$ cat src/rtl/ps2_rx_frame_ctrl.sv
// PS/2 receive frame controller: synchronizes and filters the device clock, assembles
// start/8 data/parity/stop frames and reports accepted codes, parity and framing faults.
module ps2_rx_frame_ctrl #(
  parameter int FILTER_LEN     = 4,
  parameter int TIMEOUT_CYCLES = 5000
) (
  input  logic       clk,
  input  logic       reset,
  input  logic       ps2_clk,
  input  logic       ps2_data,
  output logic [7:0] scan_code,
  output logic       code_valid,
  output logic       parity_err,
  output logic       frame_err,
  output logic       busy
);

  localparam int FW = $clog2(FILTER_LEN + 1);
  localparam int TW = $clog2(TIMEOUT_CYCLES + 1);

  typedef enum logic [1:0] {
    IDLE   = 2'd0,
    DATA   = 2'd1,
    PARITY = 2'd2,
    STOP   = 2'd3
  } state_t;

  state_t          state;
  logic [1:0]      clk_sync;
  logic [1:0]      data_sync;
  logic            clk_s;
  logic            data_s;
  logic            filt_clk;
  logic            filt_prev;
  logic [FW-1:0]   filt_cnt;
  logic            fall;
  logic [2:0]      bitcnt;
  logic [7:0]      shreg;
  logic            par_bit;
  logic [TW-1:0]   tcnt;
  logic            timeout;
  logic            parity_ok;

  // Handshake-free output contract: code_valid/parity_err/frame_err are single-cycle
  // registered pulses; scan_code is stable whenever code_valid is high and holds otherwise.

  always_ff @(posedge clk or posedge reset) begin
    if (reset) begin
      clk_sync  <= 2'b11;
      data_sync <= 2'b11;
    end else begin
      clk_sync  <= {clk_sync[0], ps2_clk};
      data_sync <= {data_sync[0], ps2_data};
    end
  end

  assign clk_s  = clk_sync[1];
  assign data_s = data_sync[1];

  // The filtered level only moves after FILTER_LEN consecutive disagreeing samples.
  always_ff @(posedge clk or posedge reset) begin
    if (reset) begin
      filt_clk  <= 1'b1;
      filt_prev <= 1'b1;
      filt_cnt  <= '0;
    end else begin
      filt_prev <= filt_clk;
      if (clk_s == filt_clk) begin
        filt_cnt <= '0;
      end else if (filt_cnt == FW'(FILTER_LEN - 1)) begin
        filt_clk <= clk_s;
        filt_cnt <= '0;
      end else begin
        filt_cnt <= filt_cnt + FW'(1);
      end
    end
  end

  assign fall      = filt_prev & ~filt_clk;
  assign timeout   = (state != IDLE) && !fall && (tcnt == TW'(TIMEOUT_CYCLES - 1));
  assign parity_ok = ^{shreg, par_bit};

  always_ff @(posedge clk or posedge reset) begin
    if (reset) begin
      state      <= IDLE;
      bitcnt     <= '0;
      shreg      <= '0;
      par_bit    <= 1'b0;
      tcnt       <= '0;
      scan_code  <= '0;
      code_valid <= 1'b0;
      parity_err <= 1'b0;
      frame_err  <= 1'b0;
      busy       <= 1'b0;
    end else begin
      code_valid <= 1'b0;
      parity_err <= 1'b0;
      frame_err  <= 1'b0;

      if (fall || state == IDLE) begin
        tcnt <= '0;
      end else begin
        tcnt <= tcnt + TW'(1);
      end

      if (timeout) begin
        // Partial byte is dropped; the next falling edge must be a fresh start bit.
        state     <= IDLE;
        busy      <= 1'b0;
        bitcnt    <= '0;
        frame_err <= 1'b1;
        tcnt      <= '0;
      end else if (fall) begin
        case (state)
          IDLE: begin
            if (!data_s) begin
              state  <= DATA;
              busy   <= 1'b1;
              bitcnt <= '0;
            end
          end
          DATA: begin
            shreg[bitcnt] <= data_s;
            if (bitcnt == 3'd7) begin
              state <= PARITY;
            end else begin
              bitcnt <= bitcnt + 3'd1;
            end
          end
          PARITY: begin
            par_bit <= data_s;
            state   <= STOP;
          end
          STOP: begin
            state  <= IDLE;
            busy   <= 1'b0;
            bitcnt <= '0;
            // A bad stop bit outranks a parity fault: one flag per frame.
            if (!data_s) begin
              frame_err <= 1'b1;
            end else if (parity_ok) begin
              scan_code  <= shreg;
              code_valid <= 1'b1;
            end else begin
              parity_err <= 1'b1;
            end
          end
          default: begin
            state <= IDLE;
            busy  <= 1'b0;
          end
        endcase
      end
    end
  end

  a_one_flag : assert property (@(posedge clk) disable iff (reset)
    $onehot0({code_valid, parity_err, frame_err}));

  a_busy_state : assert property (@(posedge clk) disable iff (reset)
    busy == (state != IDLE));

endmodule

$ cat config.mk
export PLATFORM = asap7
export DESIGN_NAME = ps2_rx_frame_ctrl
export DESIGN_NICKNAME = d
export VERILOG_FILES = /design/src/rtl/ps2_rx_frame_ctrl.sv
export SDC_FILE = /design/constraint.sdc
export NUM_CORES = 1
export LEC_CHECK = 0
export BUFFER_PORTS_ARGS = -buffer_cell BUFx4_ASAP7_75t_R
export CAP_MARGIN = 0
export CORE_MARGIN = 1
export CORE_UTILIZATION = 40
export CORNER = TC
export CTS_BUF_LIST = BUFx4_ASAP7_75t_R
export DETAILED_ROUTE_END_ITERATION = 6
export GPL_TIMING_DRIVEN = 0
export HOLD_SLACK_MARGIN = 15.0
export PLACE_DENSITY_LB_ADDON = 0.12
export SKIP_CTS_REPAIR_TIMING = 1
export SLEW_MARGIN = 20
export SYNTH_ARGS = -nofsm -noshare
export SYNTH_HDL_FRONTEND = slang
export SYNTH_SLANG_ARGS = --single-unit
$ cat constraint.sdc
# times in ps, capacitances in fF
create_clock -name clk -period 410 [get_ports clk]
set_clock_uncertainty 5 [all_clocks]
set_input_delay 41 -clock clk [delete_from_list [all_inputs] [get_ports clk]]
set_output_delay 41 -clock clk [all_outputs]
set_load 5 [all_outputs]
==> run metrics, run 1 <==
DR WL/cell=roughly 1.3 um; status=completed; Netlist cell types=28; Cell Count, Final, Fillers Out=374; Max Fclk=2.93 GHz; Starting Density=40.8%; die area=around 130 um2; ANT nets after route=0; area leader, netlist=DFFASRHQNx1; first-pass GRT wire length=865 um; Post-Syn Area per Cell=0.153 um2; grt ovf=0; Cell Int Power=roughly 0.34 mW; IO Pins=16; filler cell count=~480; pin count of the biggest net entering global routing=23; sum of negative setup slack=0 ps; CTS tree=done; Clk Latency, worst-skew pair=58 ps; CTS sink count=48; CTS Buf Count=5; wl on M2=207 um; CTS H-Tree Depth=2; Synth top area share=52.5%; ANT cells=0; sw frac=42.2%; M3 routed WL=247 um; DP Worst Slack=74.6 ps; flip-flop and latch area=18.2 um2; DR DRC count=0; Max FO, Critical Path=6; vias per cell=5.53; Top Metal Used=M5; Pins Over Slew Limit=0; CP startpoint kind=register; drt first-iter violations=48; Final Setup Violations=0; WP data required=446 ps; vias in the first global route=1939; Yosys warnings=1; Die W=11.3 um; crit path kind=reg -> reg; RSZ-0062 raised after global routing=no; CORE AREA=84.8 um2; Rows=34; clock transition at the registers of the reported paths=27 ps; Nets=309; Buffers & Inverters on Critical Path=0; CP max-delay cell=DFFASRHQNx1; Routability Congestion=0.515; Tightest Pin Transition=67.4 ps; final worst-path cycle share=83.3%; Netlist Area Pre-Place=34.6 um2; crit end category=register; Post-Synthesis Cells=226; Worst Hold Class=in -> async; share of cells above drive strength 1=29.4%; fin crit period=roughly 340 ps; first drt pass iteration count=3; DP Cell Count=358; Die Height=approximately 11 um; Seq pwr share=33.9%; Multi-input gate area=14.5 um2; final-report hold violation count=0; CP cell instances=OR5x1 > OR3x2 > OR4x2 > OR2x6 > OAI21x1 > AND3x2; LEAKAGE=roughly 29 nW; final worst slack=68.6 ps; post-synthesis sequential area ratio=52.5%; clock power share=12.1%; Clock Tree Root=BUFx4; CP max stage delay=80 ps; pwr/cell area=13800 nW/um2; Arr. time, crit path=377 ps; combinational share of power=53.9%; WL M4=between 30 and 40 um; Slew HR=78.9%; CTS Buffer Depth=2; worst vdd ir=0.00378 V; DRT Wirelength=roughly 500 um; synth top area cells=DFFASRHQNx1, AND3x1, AOI21x1; All-Layer GR Usage=under 10%; delay-heaviest family, CP=simple AND/OR/NAND/NOR gates; port bufs=15; vias post-DR=between 2000 and 2500; switching power=0.245 mW; post-DP HPWL=391 um; Max Cap Violations=0; area grow syn2layout=21.5%; Yosys reg bits=48
## state kept, by name (all words and copies together) (netlist names)
name,cells
parity_err,1
frame_err,1
shreg,8
code_valid,1
par_bit,1
filt_prev,1
scan_code,8
bitcnt,3
state,2
clk_sync,2
tcnt,13
filt_clk,1
busy,1
filt_cnt,3
data_sync,2
## tightest hold or removal path: cells and delay by family
family / cells / cell delay, ps
buffers and inverters: 4 / 83
## power by group through the flow
stage	Combinational, mW	Clock (mW)	Sequential, mW
2_1_floorplan	0.274	0	0.197
3_3_place_gp	0.311	0	0.201
3_5_place_dp	0.314	0	0.202
4_1_cts	0.315	0.0731	0.198
5_1_grt	0.331	0.0766	0.201
6_report	0.313	0.0703	0.197
## per-stage QoR
step / hold slack [ps] / power (mW) / cell area [um2] / util, %
final: 26.9 / 0.580 / 42.1 / 49.6
after detailed placement: 42.3 / 0.516 / 40.7 / 48.1
after floorplan: 25.6 / 0.470 / 36.7 / -
after global placement: 41.7 / 0.512 / 40.2 / 47.4
after global routing: 27.8 / 0.609 / 42.1 / 49.6
after CTS: -19.6 / 0.586 / 41.5 / 48.9
## cell type report
cell class	instances	area share (%)
Clock buffer	5	1.21
Sequential cell	48	43.3
Tie cell	48	4.99
Multi-Input combinational cell	140	34.6
Clock inverter	3	0.555
Timing Repair Buffer	25	6.27
Buffer	8	1.39
Inverter	29	3.05
Tap cell	68	4.71
## synth_stat cells
cell type	instances
AO221x1	1
TIEHIx1	1
OR5x1	2
OR4x1	2
NAND2x2	1
OR2x6	1
AO32x1	1
OA211x2	4
OR4x2	1
XOR2x2	4
AND3x1	24
OR2x2	4
AND4x1	5
AND3x2	3
NOR2x1	6
BUFx2	8
AND2x2	12
OR3x2	1
OAI21x1	9
OR2x4	1
INVx1	29
NAND2x1	16
XNOR2x2	7
OA21x2	9
AO21x1	1
DFFASRHQNx1	48
AOI21x1	16
OR3x1	9
## path summary, 6_finish.rpt
check | start | end | slack (ps) | depth (start not counted)
worst max register to register | tcnt[0]$_DFF_PP0_ | tcnt[12]$_DFF_PP0_ | 69 | 6
worst min-delay path | reset | tcnt[12]$_DFF_PP0_ | 27 | 4
worst max-delay path | tcnt[0]$_DFF_PP0_ | tcnt[12]$_DFF_PP0_ | 69 | 6
worst min register to register | clk_sync[0]$_DFF_PP1_ | clk_sync[1]$_DFF_PP1_ | 40 | 1
max in group asynchronous | reset | filt_clk$_DFFE_PP1P_ | 293 | 5
min in group clk | ps2_clk | clk_sync[0]$_DFF_PP1_ | 33 | 4
## per-layer routing
layer / GRT usage, % / vias to the layer above
M6: 0 / 0
M2: 12.1 / 1157
M7: 0 / -
M1: - / 857
M5: 1.47 / 0
M3: 10.3 / 45
M4: 1.99 / 10
## placed cells by master (no fill, tap or decap), drive strengths merged
cell       netlist  routed
DFFASRHQN       48      48
BUF              8      38
OR2              6       6
INV             29      32
AND4             5       5
NAND2           17      17
OR5              2       2
AOI21           16      16
TIEHI            1      48
AO32             1       1
OAI21            9       9
XNOR2            7       7
AND2            12      12
XOR2             4       4
OA211            4       4
OA21             9       9
OR4              3       3
AND3            27      27
NOR2             6       6
OR3             10      10
AO221            1       1
AO21             1       1
## cells by family after synthesis
group	count (synthesis)	share of synthesized area, %
AO/OA/AOI/OAI	41	13.4
XOR/XNOR	11	5.09
buffers and inverters	37	5.35
flip-flops	48	52.5
other	1	0.126
AND/OR/NAND/NOR	88	23.5
Note: power is estimated with default switching activity, not from simulation.
==> inputs of run 2 (changes only) <==
==> constraint.sdc (replaced) <==
# times in ps, capacitances in fF
create_clock -name clk -period 330 [get_ports clk]
set_clock_uncertainty 5 [all_clocks]
set_input_delay 33 -clock clk [delete_from_list [all_inputs] [get_ports clk]]
set_output_delay 33 -clock clk [all_outputs]
set_load 5 [all_outputs]
==> run metrics, run 2 (synthesis results as in run 1) <==
Max Cap Violations=0 (unchanged); pin count of the biggest net entering global routing=23 (unchanged); Arr. time, crit path=362 ps (was 377 ps); Area after DPL=40.7 um2 (unchanged); port bufs=15 (unchanged); drt first-iter violations=53 (was 48); final worst slack=3.86 ps (was 68.6 ps); Top reg by flops=tcnt (unchanged); WP data required=366 ps (was 446 ps); area grow syn2layout=24.5% (was 21.5%); worst vdd ir=0.00471 V (was 0.00378 V); WL M4=33 um (was 32 um); crit end category=register (unchanged); CP startpoint kind=register (unchanged); All-Layer GR Usage=5.24% (unchanged); share of cells above drive strength 1=32.5% (was 29.4%); vias post-DR=2124 (was 2069); post-DP HPWL=391 um (unchanged); fin area=43.1 um2 (was 42.1 um2); crit path kind=reg -> reg (unchanged); pwr/cell area=16900 nW/um2 (was 13800 nW/um2); Buffers & Inverters on Critical Path=0 (unchanged); filler cell count=480 (was 476); IO Pins=16 (unchanged); CP max stage delay=75 ps (was 80 ps); Clk Latency, worst-skew pair=58 ps (about the same); LEAKAGE=31.0 nW (was 28.8 nW); CTS Buf Count=5 (unchanged); M3 routed WL=256 um (was 247 um); CTS sink count=48 (unchanged); CP cell instances=OR5x1 > OR3x2 > OR4x2 > OR2x6 > OAI21x1 > AND3x2 (unchanged); Worst Hold Class=in -> async (unchanged); CORE AREA=84.8 um2 (unchanged); DR DRC count=0 (unchanged); CTS H-Tree Depth=2 (unchanged); flip-flop and latch area=18.2 um2 (unchanged); RSZ-0062 raised after global routing=yes (was no); sum of negative setup slack=0 ps (unchanged); power consumption=0.728 mW (was 0.580 mW); DP Cell Count=358 (unchanged); ANT cells=0 (unchanged); status=completed (unchanged); DR WL/cell=1.32 um (was 1.33 um); vias in the first global route=1939 (unchanged); CP max-delay cell=DFFASRHQNx1 (unchanged); CTS Buffer Depth=2 (unchanged); Tightest Pin Transition=67.0 ps (was 67.4 ps); Top Registers=tcnt x13, scan_code x8, shreg x8 (unchanged); final core utilization=50.8% (was 49.6%); CTS tree=done (unchanged); Die W=11.3 um (unchanged); fin crit period=326 ps (was 341 ps); wl on M2=210 um (was 207 um); Max FO, Critical Path=5 (was 6); ANT nets after route=0 (unchanged); max reg flops=13 (unchanged); Multi-input gate area=14.6 um2 (was 14.5 um2); clock transition at the registers of the reported paths=27 ps (about the same); first-pass GRT wire length=865 um (unchanged); Fin Hold WS=19.1 ps (was 26.9 ps); final worst-path cycle share=98.8% (was 83.3%); Rows=34 (unchanged); DRT Wirelength=510 um (was 498 um); Clock Tree Root=BUFx4 (unchanged); Max Fclk=3.07 GHz (was 2.93 GHz); Nets=320 (was 309); final-report hold violation count=0 (unchanged); vias per cell=5.52 (was 5.53); DP Worst Slack=-5.36 ps (was 74.6 ps); Die Height=11.3 um (unchanged); Starting Density=40.8% (unchanged); Cell Count, Final, Fillers Out=385 (was 374); grt ovf=0 (unchanged); Routability Congestion=0.515 (unchanged); Slew HR=79.1% (was 78.9%); first drt pass iteration count=3 (unchanged); die area=128 um2 (unchanged); commonest cells after routing, fill and taps aside=DFFASRHQNx1, TIEHIx1, INVx1, AND3x1, BUFx4 (unchanged); Final Setup Violations=0 (unchanged); delay-heaviest family, CP=simple AND/OR/NAND/NOR gates (unchanged); Pins Over Slew Limit=0 (unchanged)
==> run 2: cell types whose count changed in the layout (fill, tap and decap cells not counted) <==
cell	change
INVx2	+1
BUFx3	+11
NAND2x1	-1
NAND2x2	+1
INVx1	-1
==> run 2: report_power, final <==
part           internal [mW]  switching (mW)
clock network         0.0313          0.0560
registers              0.202          0.0420
logic                  0.189           0.208
total                  0.422           0.307
==> run 2: final cells by class <==
| type | count | share of cell area [%] |
|---|---|---|
| inverters | 29 | 3.01 |
| flip-flops and latches | 48 | 42.2 |
| clock buffers | 5 | 1.18 |
| clock inverters | 3 | 0.541 |
| well taps | 68 | 4.60 |
| tie cells | 48 | 4.87 |
| repair buffers | 36 | 8.36 |
| multi-input cells | 140 | 33.9 |
| plain buffers | 8 | 1.35 |
==> run 2: final timing paths <==
| kind | end | from | slack (ps) | cells past startpoint |
|---|---|---|---|---|
| setup / recovery | tcnt[12]$_DFF_PP0_ | tcnt[0]$_DFF_PP0_ | 4 | 6 |
| hold / removal | tcnt[12]$_DFF_PP0_ | reset | 19 | 4 |
| setup reg to reg | tcnt[12]$_DFF_PP0_ | tcnt[0]$_DFF_PP0_ | 4 | 6 |
| hold reg to reg | clk_sync[1]$_DFF_PP1_ | clk_sync[0]$_DFF_PP1_ | 40 | 1 |
| max in group asynchronous | filt_clk$_DFFE_PP1P_ | reset | 221 | 5 |
| min in group clk | clk_sync[0]$_DFF_PP1_ | ps2_clk | 25 | 4 |
==> run 2: worst reg2reg max path, stage by stage (launching register included) <==
cell and delay (ps):
DFFASRHQNx1 75, OR5x1 64, OR3x2 47, OR4x2 46
OR2x6 31, OAI21x1 12, AND3x2 30
==> run 2: per-layer routing <==
metal  up-vias  track usage (%)  share of wire [%]
M2        1188             12.1                 41
M6           0                0                  0
M7           -                0                  0
M4          10             1.99                6.5
M1         879                -                  -
M3          47             10.3                 50
M5           0             1.47                2.0
==> inputs of run 3 (changes only) <==
--- a/config.mk
+++ b/config.mk
@@ -14,7 +14,7 @@
 export DETAILED_ROUTE_END_ITERATION = 6
 export GPL_TIMING_DRIVEN = 0
 export HOLD_SLACK_MARGIN = 15.0
-export PLACE_DENSITY_LB_ADDON = 0.12
+export PLACE_DENSITY = 0.54
 export SKIP_CTS_REPAIR_TIMING = 1
 export SLEW_MARGIN = 20
 export SYNTH_ARGS = -nofsm -noshare
==> run metrics, run 3 (synthesis results as in run 1) <==
area grow syn2layout=22.2% (was 24.5%); fin crit period=316 ps (was 326 ps); vias post-DR=2177 (was 2124); CTS Buf Count=5 (unchanged); Tightest Pin Transition=81.9 ps (was 67.0 ps); DR WL/cell=1.42 um (was 1.32 um); Final Setup Violations=0 (unchanged); ANT cells=0 (unchanged); vias in the first global route=1948 (was 1939); vias per cell=5.76 (was 5.52); LEAKAGE=29.3 nW (was 31.0 nW); power consumption=0.730 mW (was 0.728 mW); Die W=11.3 um (unchanged); worst vdd ir=0.00348 V (was 0.00471 V); commonest cells after routing, fill and taps aside=DFFASRHQNx1, TIEHIx1, INVx1, AND3x1, BUFx4 (unchanged); ANT nets after route=0 (unchanged); crit path kind=reg -> reg (unchanged); Seq pwr share=33.3% (was 33.5%); DR DRC count=0 (unchanged); Nets=313 (was 320); CORE AREA=84.8 um2 (unchanged); die area=128 um2 (unchanged); IO Pins=16 (unchanged); CP startpoint kind=register (unchanged); Slew HR=74.4% (was 79.1%); switching power=0.306 mW (was 0.307 mW); CTS H-Tree Depth=2 (unchanged); Clk Latency, worst-skew pair=57 ps (was 58 ps); Worst Hold Class=in -> async (unchanged); Clock Tree Root=BUFx4 (unchanged); Starting Density=40.8% (unchanged); max reg flops=13 (unchanged); Routability Congestion=0.515 (unchanged); RSZ-0062 raised after global routing=no (was yes); crit end category=register (unchanged); post-DP HPWL=395 um (was 391 um); CTS tree=done (unchanged); port bufs=15 (unchanged); CTS sink count=48 (unchanged); pin count of the biggest net entering global routing=19 (was 23); Pins Over Slew Limit=0 (unchanged); Max Fclk=3.16 GHz (was 3.07 GHz); CTS Buffer Depth=2 (unchanged); sw frac=42.0% (was 42.1%); drt first-iter violations=91 (was 53); DRT Wirelength=536 um (was 510 um); reg2reg path depth=6 (unchanged); Max FO, Critical Path=5 (unchanged); final core utilization=49.9% (was 50.8%); clock transition at the registers of the reported paths=28 ps (was 27 ps); clock power share=12.3% (was 12.0%); final-report hold violation count=0 (unchanged); DP Worst Slack=-4.44 ps (was -5.36 ps); Top reg by flops=tcnt (unchanged); final worst-path cycle share=95.9% (was 98.8%); pwr/cell area=17300 nW/um2 (was 16900 nW/um2); final worst slack=13.5 ps (was 3.86 ps); Top Registers=tcnt x13, scan_code x8, shreg x8 (unchanged); Cell Int Power=0.424 mW (was 0.422 mW); first-pass GRT wire length=914 um (was 865 um); combinational share of power=54.3% (was 54.5%); Area after DPL=40.6 um2 (was 40.7 um2); grt ovf=0 (unchanged); Max Cap Violations=0 (unchanged); Rows=34 (unchanged); WP data required=366 ps (about the same); first drt pass iteration count=4 (was 3); share of cells above drive strength 1=30.3% (was 32.5%); Die Height=11.3 um (unchanged); Arr. time, crit path=353 ps (was 362 ps); All-Layer GR Usage=5.54% (was 5.24%); fin area=42.3 um2 (was 43.1 um2); status=completed (unchanged)
## run 3: layout make-up
type / instances / area [um2]
Fill cell: 475 / 42.4
Multi-Input combinational cell: 140 / 14.5
Clock buffer: 6 / 0.612
Tap cell: 68 / 1.98
Timing Repair Buffer: 29 / 2.90
Clock inverter: 2 / 0.131
Buffer: 8 / 0.583
Inverter: 29 / 1.28
Sequential cell: 48 / 18.2
Tie cell: 48 / 2.10
## run 3: worst paths after layout
check / start / endpoint / slack [ps]
setup reg to reg: tcnt[1]$_DFF_PP0_ / tcnt[12]$_DFF_PP0_ / 14
setup / recovery: tcnt[1]$_DFF_PP0_ / tcnt[12]$_DFF_PP0_ / 14
min in group clk: ps2_data / data_sync[0]$_DFF_PP1_ / 26
max in group asynchronous: reset / shreg[2]$_DFFE_PP0P_ / 192
hold / removal: reset / scan_code[7]$_DFFE_PP0P_ / 24
hold reg to reg: data_sync[0]$_DFF_PP1_ / data_sync[1]$_DFF_PP1_ / 41
## run 3: routing by layer
| layer | GRT usage, % | wire, um |
|---|---|---|
| M2 | 13.4 | 241 |
| M3 | 10.6 | 255 |
| M4 | 1.83 | 28 |
| M5 | 1.53 | 11 |
| M6 | 0 | 0 |
| M7 | 0 | 0 |
## run 3: worst max-delay path: stages, from the launching register on
cell and delay [ps]:
DFFASRHQNx1 73, OR5x1 55, OR3x2 41, OR4x2 53
OR2x6 32, OAI21x1 12, AND3x2 29
## run 3: power by group through the flow
| stage | clock network, mW | registers, mW | logic (mW) |
|---|---|---|---|
| finish | 0.0900 | 0.243 | 0.397 |
| global route | 0.0975 | 0.248 | 0.416 |
| CTS | 0.0923 | 0.246 | 0.391 |
| detailed placement | 0 | 0.251 | 0.390 |
| global placement | 0 | 0.251 | 0.386 |
| floorplan | 0 | 0.244 | 0.340 |
## run 3: per-stage QoR
step	setup TNS, ps	hold slack [ps]	cells
4_1_cts	-8.40	-26.3	366
3_5_place_dp	-4.44	40.6	358
5_1_grt	0	21.2	378
2_1_floorplan	0	17.6	273
3_3_place_gp	-3.79	40.5	356
6_report	0	24.5	378
